===== config.mk =====
export PLATFORM = asap7
export DESIGN_NAME = pipe_word_unpacker
export DESIGN_NICKNAME = d
export VERILOG_FILES = /design/src/rtl/proc_pipe_pckg.sv /design/src/rtl/pipe_word_unpacker.sv
export SDC_FILE = /design/constraint.sdc
export NUM_CORES = 1
export LEC_CHECK = 0
export BUFFER_PORTS_ARGS = -buffer_cell BUFx3_ASAP7_75t_R
export CAP_MARGIN = 20
export CORE_MARGIN = 1
export CORE_UTILIZATION = 53
export CORNER = TC
export CTS_BUF_LIST = BUFx8_ASAP7_75t_R
export DETAILED_ROUTE_END_ITERATION = 12
export PLACE_DENSITY = 0.82
export SYNTH_ARGS = -nofsm -noshare
export SYNTH_HDL_FRONTEND = slang
export SYNTH_SLANG_ARGS = --single-unit

===== constraint.sdc =====
# times in ps, capacitances in fF
create_clock -name clk -period 280 [get_ports clk]
set_input_delay 56 -clock clk [delete_from_list [all_inputs] [get_ports clk]]
set_output_delay 56 -clock clk [all_outputs]
set_load 1 [all_outputs]

===== src/rtl/proc_pipe_pckg.sv =====
// Shared types and default widths for the processing pipeline stages.
package proc_pipe_pckg;

  typedef enum logic {UNPACK_IDLE, UNPACK_BUSY} unpack_state_t;

  localparam int unsigned PIPE_WORD_WDT = 64;
  localparam int unsigned PIPE_ELEM_WDT = 16;

endpackage


===== src/rtl/pipe_word_unpacker.sv =====
// Serialises FIFO words into ELEMS elements (LSB first) under stall backpressure.
// Optional macro PIPE_WORD_UNPACKER_LAST_EN adds the downstream_elem_last output.
module pipe_word_unpacker
  import proc_pipe_pckg::*;
#(
  parameter int unsigned WORD_WDT = PIPE_WORD_WDT,
  parameter int unsigned ELEM_WDT = PIPE_ELEM_WDT
) (
  input  logic                clk,
  input  logic                rst,
  input  logic [WORD_WDT-1:0] upstream_word,
  input  logic                upstream_word_val,
  output logic                upstream_stall,
  output logic [ELEM_WDT-1:0] downstream_elem,
  output logic                downstream_elem_val,
  input  logic                downstream_stall
`ifdef PIPE_WORD_UNPACKER_LAST_EN
  ,
  output logic                downstream_elem_last
`endif
);

  localparam int unsigned ELEMS   = WORD_WDT / ELEM_WDT;
  localparam int unsigned IDX_WDT = $clog2(ELEMS);
  localparam logic [IDX_WDT-1:0] LAST_IDX = IDX_WDT'(ELEMS - 1);

  if ((WORD_WDT % ELEM_WDT) != 0 || ELEMS < 2) begin : g_bad_widths
    $error("pipe_word_unpacker: WORD_WDT must be a multiple of ELEM_WDT with at least two elements");
  end

  unpack_state_t       state;
  logic [IDX_WDT-1:0]  idx;
  logic [WORD_WDT-1:0] word_q;
  logic [ELEM_WDT-1:0] elem_q;
  logic                val_q;
  logic                is_last;
  logic                issue;
  logic                accept;

  assign is_last        = (idx == LAST_IDX);
  assign issue          = (state == UNPACK_BUSY) && !downstream_stall;
  // A new word is only taken while the last element of the held word leaves.
  assign upstream_stall = (state == UNPACK_BUSY) && !(is_last && !downstream_stall);
  assign accept         = upstream_word_val && !upstream_stall;

`ifdef PIPE_WORD_UNPACKER_LAST_EN
  logic last_q;
  assign downstream_elem_last = last_q;
`endif

  always_ff @(posedge clk or posedge rst) begin
    if (rst) begin
      state  <= UNPACK_IDLE;
      idx    <= '0;
      word_q <= '0;
      elem_q <= '0;
      val_q  <= 1'b0;
`ifdef PIPE_WORD_UNPACKER_LAST_EN
      last_q <= 1'b0;
`endif
    end else begin
      if (issue) begin
        elem_q <= word_q[idx*ELEM_WDT +: ELEM_WDT];
        val_q  <= 1'b1;
`ifdef PIPE_WORD_UNPACKER_LAST_EN
        last_q <= is_last;
`endif
        if (is_last) begin
          idx   <= '0;
          state <= UNPACK_IDLE;
        end else begin
          idx   <= idx + 1'b1;
        end
      end else if (!downstream_stall && state == UNPACK_IDLE) begin
        elem_q <= '0;
        val_q  <= 1'b0;
`ifdef PIPE_WORD_UNPACKER_LAST_EN
        last_q <= 1'b0;
`endif
      end
      // Accept overrides the last-issue return to idle so back-to-back words have no bubble.
      if (accept) begin
        word_q <= upstream_word;
        idx    <= '0;
        state  <= UNPACK_BUSY;
      end
    end
  end

  assign downstream_elem     = elem_q;
  assign downstream_elem_val = val_q;

`ifndef SYNTHESIS
  a_no_early_accept: assert property (@(posedge clk) disable iff (rst)
    !(accept && state == UNPACK_BUSY && !is_last));
  a_idx_range: assert property (@(posedge clk) disable iff (rst)
    32'(idx) < ELEMS);
  a_val_zero: assert property (@(posedge clk) disable iff (rst)
    downstream_elem_val || (downstream_elem == '0));
`endif

endmodule


After elaboration in Yosys (flattened, before gate mapping)
Index checks and enable logic that the tools add are counted.
{"block": "word_totals", "ff_bits": 84, "inputBits": 68, "output_inout_bits": 18, "elab_cells": 31}
{"block": "op_classes", "add_sub_neg": 1, "n_eq_ne": 1, "shift": 1, "mux": 10, "bitwise_logic": 1, "n_reduce_logical": 12}
{"op": "64-bit by 7-bit indexed part select with 16-bit output", "count": 1}
{"op": "16-bit 2-to-1 mux", "count": 2}
{"op": "2-bit 2-to-1 mux", "count": 3}
{"op": "2-bit nonzero test", "count": 3}
{"op": "1-bit logical AND", "count": 5}
{"op": "1-bit 2-to-1 mux", "count": 5}
{"op": "1-bit zero test", "count": 3}
{"op": "2-bit by 1-bit adder with 2-bit output, second input constant", "count": 1}
{"op": "2-bit == test, second input constant", "count": 1}
{"op": "2-bit AND reduction", "count": 1}
{"op": "1-bit inverter", "count": 1}

Depth between registers and ports, before layout
Gate-level depths: netlist of the first run.
{"block": "depth", "ltp_word": 8, "ltp_mapped": 6, "ltp_nobuf": 3}

Worst setup path after synthesis of the first run
Ideal clock, no wire load.
{"block": "synth_timing", "path_type": "register to register", "from": "register idx[1]", "to": "register word_q[31]", "setup_time_ps": 24.0, "arrival_ps": 206.3, "required_ps": 256.0, "slack_ps": 49.7, "stages_incl_launch_ff": 6, "path_buffers": 2, "period_less_slack_ps": 230.3, "cell_sequence": "DFFASRHQNx1 -> NOR3x2 -> BUFx6f -> BUFx6f -> OA211x2 -> AOI21x1"}
{"block": "synth_between", "elab_chain_cells": 6}
{"element": "start, declared", "line": "pipe_word_unpacker.sv:32", "source": "logic [IDX_WDT-1:0] idx;"}
{"element": "start signal, assigned", "line": "pipe_word_unpacker.sv:72", "source": "idx <= idx + 1'b1;"}
{"element": "2-bit == test", "line": "pipe_word_unpacker.sv:40", "source": "assign is_last = (idx == LAST_IDX);"}
{"element": "1-bit logical AND", "line": "pipe_word_unpacker.sv:43", "source": "assign upstream_stall = (state == UNPACK_BUSY) && !(is_last && !downstream_stall);"}
{"element": "1-bit zero test", "line": "pipe_word_unpacker.sv:43"}
{"element": "1-bit logical AND", "line": "pipe_word_unpacker.sv:43"}
{"element": "1-bit zero test", "line": "pipe_word_unpacker.sv:44", "source": "assign accept = upstream_word_val && !upstream_stall;"}
{"element": "1-bit logical AND", "line": "pipe_word_unpacker.sv:44"}
{"element": "end signal, assigned", "line": "pipe_word_unpacker.sv:83", "source": "word_q <= upstream_word;"}
{"element": "end, declared", "line": "pipe_word_unpacker.sv:33", "source": "logic [WORD_WDT-1:0] word_q;"}
No other way between the ends.
A chain may end at the register's enable or synchronous reset.

Worst setup path after layout of the first run
{"block": "layout_timing", "from": "register idx[1]", "to": "register word_q[46]"}
The elaborated chain is that of the path after synthesis.

==> metrics, run 1 <==
r2r endpoint word_q[46]$_DFFE_PP0P_; Highest Signal Layer M5; sequential area share after synthesis 47.8%; Tcrit/Tclk final 99.7%; final-report hold violation count 0; Critical Path, Cell by Cell NOR3x2, BUFx3, OAI21x1, BUFx6f, AOI21x1; CP bufs+invs 2; CTS tree done; first-pass GRT wire length 2.06 mm; Worst Clk Skew 2.71 ps; DR vias/cell 6.70; clock latency on the worst-skew pair 53 ps; unrepaired setup endpoints after global routing false; crit start category flop; # IOs 86; Std-Cell Rows 41; Detail Route Antenna Nets 0; die height 13.2 um; M3 routed WL 642 um; # port buffers 85; NumNets Final 694; fin. max-slew vios 0; WL M4 139 um; M2 WL 470 um; DRT iter0 DRCs 176; crit-path max cell delay 75 ps; Crit Path Class flop to flop; core box area 124 um2; H-tree depth 3; Slew headroom 39.3%; CP arrival 308 ps; Post-Synthesis Cells 467; Max Root-Sink Buffers 2; HP Class primary input to async pin; via count 4759; Max Cap Viol 0; Fmax 3580 MHz; vias in the first global route 4261; Initial Utilization 53.9%; register bit total from synthesis 84; Crit Path Max Fanout 64; Total Wirelength 1.30 mm; die area 175 um2; Yosys warnings 1; Max VDD drop 10400 uV; root buf cell BUFx8; Final setup viols 0; share of layout cells above drive strength 1 35.4%; Final Wtd Congestion 0.549; final hold slack 24.0 ps; Num CTS Buffers 9; Distinct cells, synth 22; DR DRC count 0; clk slew on worst S/H paths 16 ps; drt pass-1 iters 4; outcome completed; clock sinks 84; CP endpoint kind flop; reg2reg start idx[1]$_DFFE_PP0P_; Power Density 20200 mW/mm2; Detail Placement HPWL 961 um; setup_tns 0 ps; largest net degree at the start of global routing 68; required time worst endpoint 309 ps; slew at the pin closest to its max-slew limit 194 ps; R2R Setup Slk 0.8 ps; R2R cell count 5; Inserted Diodes 0; crit-path leading delay family flip-flops; GRT Residual Overflow 0; die width 13.2 um; post-synthesis average cell area 0.143 um2; min Tclk post-route 279 ps; P&R area growth vs syn 20.2%; slowest CP cell DFFASRHQNx1; GRT Total Usage 9.17%; Post-Syn Area 66.6 um2; LEAKAGE 0.0585 uW; wire length per cell 1.84 um
[synthesized netlist by cell type]
library cell	count	share of area (%)
NOR3x2	2	0.88
AO221x1	16	3.5
XNOR2x2	1	0.24
OAI21x1	2	0.35
OR2x2	1	0.13
INVx1	118	7.7
OA21x2	16	2.5
INVx3	1	0.11
AO21x1	2	0.26
NAND2x1	32	4.2
AND3x1	1	0.13
BUFx2	20	2.2
BUFx3	5	0.66
AOI21x1	64	11
BUFx4f	6	1.1
OR3x1	2	0.26
DFFASRHQNx1	84	48
BUFx12f	1	0.39
OA211x2	81	14
BUFx6f	9	2.0
TIEHIx1	1	0.066
NOR2x1	2	0.26
[where the power goes]
group          leakage (uW)  internal (uW)  switching (uW)
sequential           0.0159            612             125
combinational        0.0400            319             324
clock               0.00257            124             116
[metrics by stage]
stage               util [%]  std cells  setup slack, ps  total power (uW)  instance area (um2)
floorplan                  -        550             3.90              1270                 70.3
global placement        62.5        689             7.86              1360                 77.4
finish                  64.8        710            0.805              1620                 80.1
global route            64.8        710             3.26              1670                 80.1
detailed placement      62.5        689             2.64              1370                 77.4
CTS                     64.3        704             1.05              1610                 79.6
[layout make-up]
class | count | area [um2]
timing repair buffer | 106 | 9.68
sequential | 84 | 31.8
clock buffer | 10 | 1.75
tap | 82 | 2.39
clock inverter | 3 | 0.190
inverter | 119 | 5.25
multi-input combinational | 222 | 25.4
tie | 84 | 3.67
fill | 633 | 43.6
[cell families after synthesis]
kind of cell | Yosys count | synth area share [%]
flip-flops | 84 | 47.8
buffers and inverters | 160 | 14.1
AND/OR/NAND/NOR | 40 | 5.86
XOR/XNOR | 1 | 0.241
other | 1 | 0.0656
AO/OA/AOI/OAI | 181 | 31.9
[repair_timing]
action	in CTS	in global routing
pin swaps	0	1
gates cloned	0	0
endpoints found under the hold margin	0	0
gates resized for setup	4	2
hold buffers	0	0
endpoints found under the setup margin	1	1
setup buffers	2	6
[state kept, by name, summed over array words and instances, names as in the netlist]
signal,flops
idx,2
state,1
downstream_elem_val,1
word_q,64
downstream_elem,16
[placed cells by master (no fill, tap or decap), types with 10 or more instances in the layout]
cell,count
AOI21x1,64
TIEHIx1,84
AO221x1,16
OA21x2,16
OA211x2,81
NAND2x1,32
DFFASRHQNx1,84
BUFx3,99
INVx1,117
BUFx8,10
[worst max path at each step]
stage | cells past startpoint | to | from | slack, ps
after floorplan | 1 | downstream_elem[0]$_DFFE_PP0P_ | rst | 4
after global routing | 4 | upstream_stall | idx[1]$_DFFE_PP0P_ | 3
after detailed placement | 3 | upstream_stall | state$_DFFE_PP0P_ | 3
final | 5 | word_q[46]$_DFFE_PP0P_ | idx[1]$_DFFE_PP0P_ | 0.8
after CTS | 4 | upstream_stall | idx[1]$_DFFE_PP0P_ | 1
after global placement | 3 | upstream_stall | state$_DFFE_PP0P_ | 8
[metal layers]
metal	vias up	GRT usage [%]
M7	-	0
M6	0	0
M5	0	3.49
M4	51	2.78
M3	325	17.6
M2	2612	21.5
M1	1771	-
Note: power is estimated with default switching activity, not from simulation.
==> run 2: changes to the inputs <==
Settings changed: CORE_MARGIN 1 to 0.5.
==> run 2 against run 1 <==
Cell count fell by 0.14%. Critical path depth fell by 1. Clock power barely moved. Non-clock buffer count fell by 4. Combinational power barely moved. Clock-buffer cell count fell by 1. Sequential share of layout area rose by 0.18 points. Sequential power barely moved. Global-route usage rose by 1.8 points. First-iteration DRC count fell by 8.0%. Clock skew rose by 0.47 ps. Worst setup slack improved by 7.3 ps. Critical path type is now flop to primary output. Largest power group unchanged.
==> metrics, run 2 (synthesis gave the netlist of run 1 again) <==
Crit Path Class flop to primary output; Final Wtd Congestion 0.579; unrepaired setup endpoints after global routing false; GRT Total Usage 11.0%; Slew headroom 58.0%; # port buffers 85; die area 149 um2; P&R area growth vs syn 19.7%; fin. max-slew vios 0; final-report hold violation count 0; internal power 1040 uW; wire length per cell 1.83 um; Max VDD drop 8940 uV; Initial Utilization 54.1%; Critical Path, Cell by Cell NOR3x2, BUFx6f, NOR2x1, BUFx3; CTS tree done; min Tclk post-route 272 ps; Tcrit/Tclk final 97.1%; share of layout cells above drive strength 1 35.1%; root buf cell BUFx8; clock latency on the worst-skew pair 54 ps; Comb pwr share 39.6%; vias in the first global route 4371; drt pass-1 iters 4; clock share of power 14.7%; Max Cap Viol 0; crit-path leading delay family flip-flops; Final setup viols 0; Fmax 3680 MHz; setup_tns 0 ps; outcome completed; core box area 123 um2; # IOs 86; crit start category flop; Net Sw Frac 35.8%; slowest CP cell DFFASRHQNx1; H-tree depth 3; Num CTS Buffers 9; slew at the pin closest to its max-slew limit 134 ps; R2R cell count 5; Inserted Diodes 0; critical path depth 4; Post-CTS Hold Buffers 0; Detail Route Antenna Nets 0; required time worst endpoint 224 ps; Largest Register word_q; HP Class primary input to async pin; Worst Clk Skew 3.18 ps; total power 1620 uW; CP endpoint kind primary output; die width 12.2 um; Net Switching 578 uW; crit-path max cell delay 76 ps; CP arrival 216 ps; Largest register FFs 64; largest net degree at the start of global routing 68; first-pass GRT wire length 2.09 mm; Power Density 20300 mW/mm2; DR vias/cell 6.80; NumNets Final 690; most frequent cells in the layout INVx1, BUFx3, DFFASRHQNx1, TIEHIx1, OA211x2; Max Root-Sink Buffers 2; clock sinks 84; sequential power share 45.8%; Crit Path Max Fanout 20; die height 12.2 um; Detail Placement HPWL 967 um; clk slew on worst S/H paths 17 ps; Total Wirelength 1.29 mm; DR DRC count 0; via count 4818; CP bufs+invs 2; DRT iter0 DRCs 162; commonest non-fill, non-tap cell in the layout INVx1; LEAKAGE 0.0577 uW; Std-Cell Rows 41; GRT Residual Overflow 0
## run 2: cell types whose count changed in the layout (fill, tap and decap cells not counted)
cell	delta
BUFx3	-3
INVx1	+1
BUFx8	-1
INVx2	+3
BUFx6f	-1
## run 2: worst paths after layout
| path | startpoint | to | slack, ps |
|---|---|---|---|
| min | rst | word_q[39]$_DFFE_PP0P_ | 23 |
| min in group clk | upstream_word[39] | word_q[39]$_DFFE_PP0P_ | 37 |
| min reg2reg | word_q[29]$_DFFE_PP0P_ | word_q[29]$_DFFE_PP0P_ | 58 |
| max in group asynchronous | rst | word_q[49]$_DFFE_PP0P_ | 160 |
| max | idx[0]$_DFFE_PP0P_ | upstream_stall | 8 |
| max reg2reg | idx[0]$_DFFE_PP0P_ | word_q[14]$_DFFE_PP0P_ | 29 |
## run 2: per-layer routing
metal | track usage (%) | routed length [um] | part of all wire [%]
M2 | 25.5 | 442 | 34
M3 | 22.9 | 675 | 52
M4 | 2.65 | 135 | 10
M5 | 3.17 | 40 | 3.1
M6 | 0 | 0 | 0
M7 | 0 | 0 | 0
## run 2: power groups by stage
stage	sequential, uW	combinational [uW]	clock (uW)
2_1_floorplan	732	539	0
3_3_place_gp	746	617	0
3_5_place_dp	751	629	0
4_1_cts	740	637	237
5_1_grt	749	670	249
6_report	740	640	237
## run 2: area by class of cell
class	instances	area [um2]
Tap cell	82	2.39
Timing Repair Buffer	102	9.27
Sequential cell	84	31.8
Clock buffer	9	1.57
Multi-Input combinational cell	222	25.4
Clock inverter	7	0.408
Inverter	119	5.25
Tie cell	84	3.67
Fill cell	648	43.4
## run 2: stage by stage
step | std cells | hold slack [ps] | instance area, um2 | worst slack [ps] | utilization, %
2_1_floorplan | 550 | 56.0 | 70.3 | 3.90 | -
3_3_place_gp | 691 | 57.6 | 77.6 | 20.0 | 63.0
3_5_place_dp | 691 | 57.9 | 77.6 | 14.7 | 63.0
4_1_cts | 709 | 25.1 | 79.7 | 1.96 | 64.8
5_1_grt | 709 | 23.2 | 79.8 | 0.692 | 64.8
6_report | 709 | 22.9 | 79.8 | 8.13 | 64.8
## run 2: timing repair
| item | CTS | global route |
|---|---|---|
| pin swaps | 1 | 0 |
| gates resized for setup | 1 | 1 |
| setup buffers | 2 | 0 |
| setup endpoints to repair | 1 | 1 |
==> run 3: changes to the inputs <==
Settings changed: ABC_AREA set to 1, PLACE_DENSITY 0.82 to 0.81.
==> run 3 against run 2 <==
Utilization grew 0.56 points. Worst setup slack better by 0.061 ps. Sequential share of layout area shrank 2.7 points. Total power is 14% higher. Synthesized area increased by 7.7%. Clock-buffer cell count up 3. Die area up 7.0%. Non-clock buffer count grew 3. Via count shrank 2.5%. Maximum frequency barely moved. Cell area increased by 7.3%. Critical path type unchanged. Largest cell class unchanged.
==> metrics, run 3 <==
outcome completed; DP Area 82.9 um2; Distinct cells, synth 17; area of the multi-input gates 28.7 um2; clock sinks 84; M3 routed WL 685 um; largest net degree at the start of global routing 40; post-synthesis average cell area 0.136 um2; Largest Register word_q; Yosys warnings 1; ys async rst share 100%; slew at the pin closest to its max-slew limit 117 ps; GRT Residual Overflow 0; most frequent cells in the layout OAI21x1, INVx1, BUFx3, DFFASRHQNx1, TIEHIx1; largest area contributor in the netlist DFFASRHQNx1; CP arrival 216 ps; clock latency on the worst-skew pair 54 ps; DR vias/cell 6.03; NumNets Final 758; share of layout cells above drive strength 1 18.4%; die area 160 um2; required time worst endpoint 224 ps; Resize count post-CTS 0; P&R area growth vs syn 19.3%; LEAKAGE 0.0532 uW; Post-Synthesis Cells 526; unrepaired setup endpoints after global routing false; R2R Setup Slk 38 ps; Max Root-Sink Buffers 2; H-tree depth 3; Worst Clk Skew 3.54 ps; clk slew on worst S/H paths 17 ps; root buf cell BUFx8; crit start category flop; final hold slack 17.2 ps; Power Density 21500 mW/mm2; pre-CTS setup slack 35.6 ps; Crit Path Class flop to primary output; Final setup viols 0; Most used DFF post-synth DFFASRHQNx1; DR DRC count 0; final-report hold violation count 0; utilization after layout 65.3%; fin area 85.6 um2; most frequent cell after synthesis OAI21x1; Max VDD drop 6800 uV; Fillers 692; Total Wirelength 1.28 mm; HP Class primary input to flop; register bit total from synthesis 84; Slew headroom 63.4%; Crit Path Max Fanout 3; GRT Total Usage 10.6%; WL M4 112 um; Highest Signal Layer M5; Largest register FFs 64; die width 12.6 um; Post-Syn Area 71.8 um2; fin. max-slew vios 0; Synth area leaders DFFASRHQNx1, OAI21x1, INVx1, AOI211x1, NOR2x1; Post-synth top cells OAI21x1, INVx1, DFFASRHQNx1; commonest non-fill, non-tap cell in the layout OAI21x1; core box area 131 um2; wire length per cell 1.65 um; first-pass GRT wire length 2.19 mm; CTS tree done; # port buffers 85; vias in the first global route 4766; # IOs 86; Fmax 3680 MHz; via count 4696; min Tclk post-route 272 ps; Max Cap Viol 0; Final Wtd Congestion 0.541; share of the synthesized area in the top cell type 44.4%; setup_tns 0 ps; Tcrit/Tclk final 97.1%; Detail Placement HPWL 975 um; Setup WS post-layout 8.19 ps; drt pass-1 iters 2; Std-Cell Rows 42; FF/Latch Area 31.8 um2; CP endpoint kind primary output; Initial Utilization 54.8%; DRT iter0 DRCs 55; Detail Route Antenna Nets 0; M2 WL 451 um; sequential area share after synthesis 44.4%; die height 12.6 um; Num CTS Buffers 9; Inserted Diodes 0
[run 3: cell types whose count changed after synthesis, moves of 4 or more]
cell	previous run	this run
INVx1	118	150
AOI21x1	64	3
BUFx12f	1	7
OA211x2	81	0
AO21x1	2	18
BUFx3	5	1
OA21x2	16	0
OAI21x1	2	164
NAND2x1	32	18
AO221x1	16	0
AOI211x1	0	16
NOR2x1	2	32
[run 3: area by class of cell]
type,count,share of cell area [%]
Timing Repair Buffer,105,11.6
Clock inverter,4,0.307
Tap cell,84,2.86
Inverter,152,7.85
Sequential cell,84,37.2
Tie cell,84,4.29
Multi-Input combinational cell,254,33.5
Clock buffer,12,2.45
[run 3: through the flow]
| stage | cells | power [uW] |
|---|---|---|
| global route | 779 | 1920 |
| floorplan | 609 | 1470 |
| finish | 779 | 1840 |
| global placement | 759 | 1550 |
| CTS | 779 | 1850 |
| detailed placement | 759 | 1570 |
[run 3: logic make-up (layout without fill, tap and decap cells)]
kind of cell,count (synthesis),in the layout,share of synthesized area (%)
compound gates,201,201,33.2
buf+inv,187,273,15.6
flops,84,84,44.4
other cells,1,84,0.0610
simple gates,53,53,6.70
[run 3: what timing repair did]
item / 4_1_cts / 5_1_grt
setup endpoints to repair: 1 / 1
cloned: 1 / 0
hold buffers: 0 / 0
setup buffers: 3 / 0
pin swaps: 0 / 1
[run 3: final timing paths]
| path | startpoint | end | depth (start not counted) |
|---|---|---|---|
| hold / removal | upstream_word[49] | word_q[49]$_DFFE_PP0P_ | 3 |
| setup reg to reg | idx[1]$_DFFE_PP0P_ | downstream_elem[15]$_DFFE_PP0P_ | 5 |
| max in group asynchronous | rst | word_q[6]$_DFFE_PP0P_ | 3 |
| hold reg to reg | word_q[62]$_DFFE_PP0P_ | word_q[62]$_DFFE_PP0P_ | 3 |
| min in group asynchronous | rst | word_q[36]$_DFFE_PP0P_ | 2 |
| setup / recovery | idx[0]$_DFFE_PP0P_ | upstream_stall | 4 |
[run 3: where the power goes]
part / switching [uW] / total (uW) / internal [uW]
combinational: 580 / 916 / 335
sequential: 78.3 / 650 / 571
clock: 124 / 274 / 149
total: 783 / 1840 / 1060
[run 3: critical path: stages (launching register included)]
cell	delay, ps
DFFASRHQNx1	71
NOR2x2	20
AOI21x1	23
BUFx10	29
BUFx3	17
[run 3: per-layer routing]
| metal | vias to the layer above | GRT usage (%) |
|---|---|---|
| M2 | 2527 | 24.1 |
| M6 | 0 | 0 |
| M7 | - | 0 |
| M1 | 1854 | - |
| M4 | 53 | 2.53 |
| M5 | 0 | 3.07 |
| M3 | 262 | 22.2 |
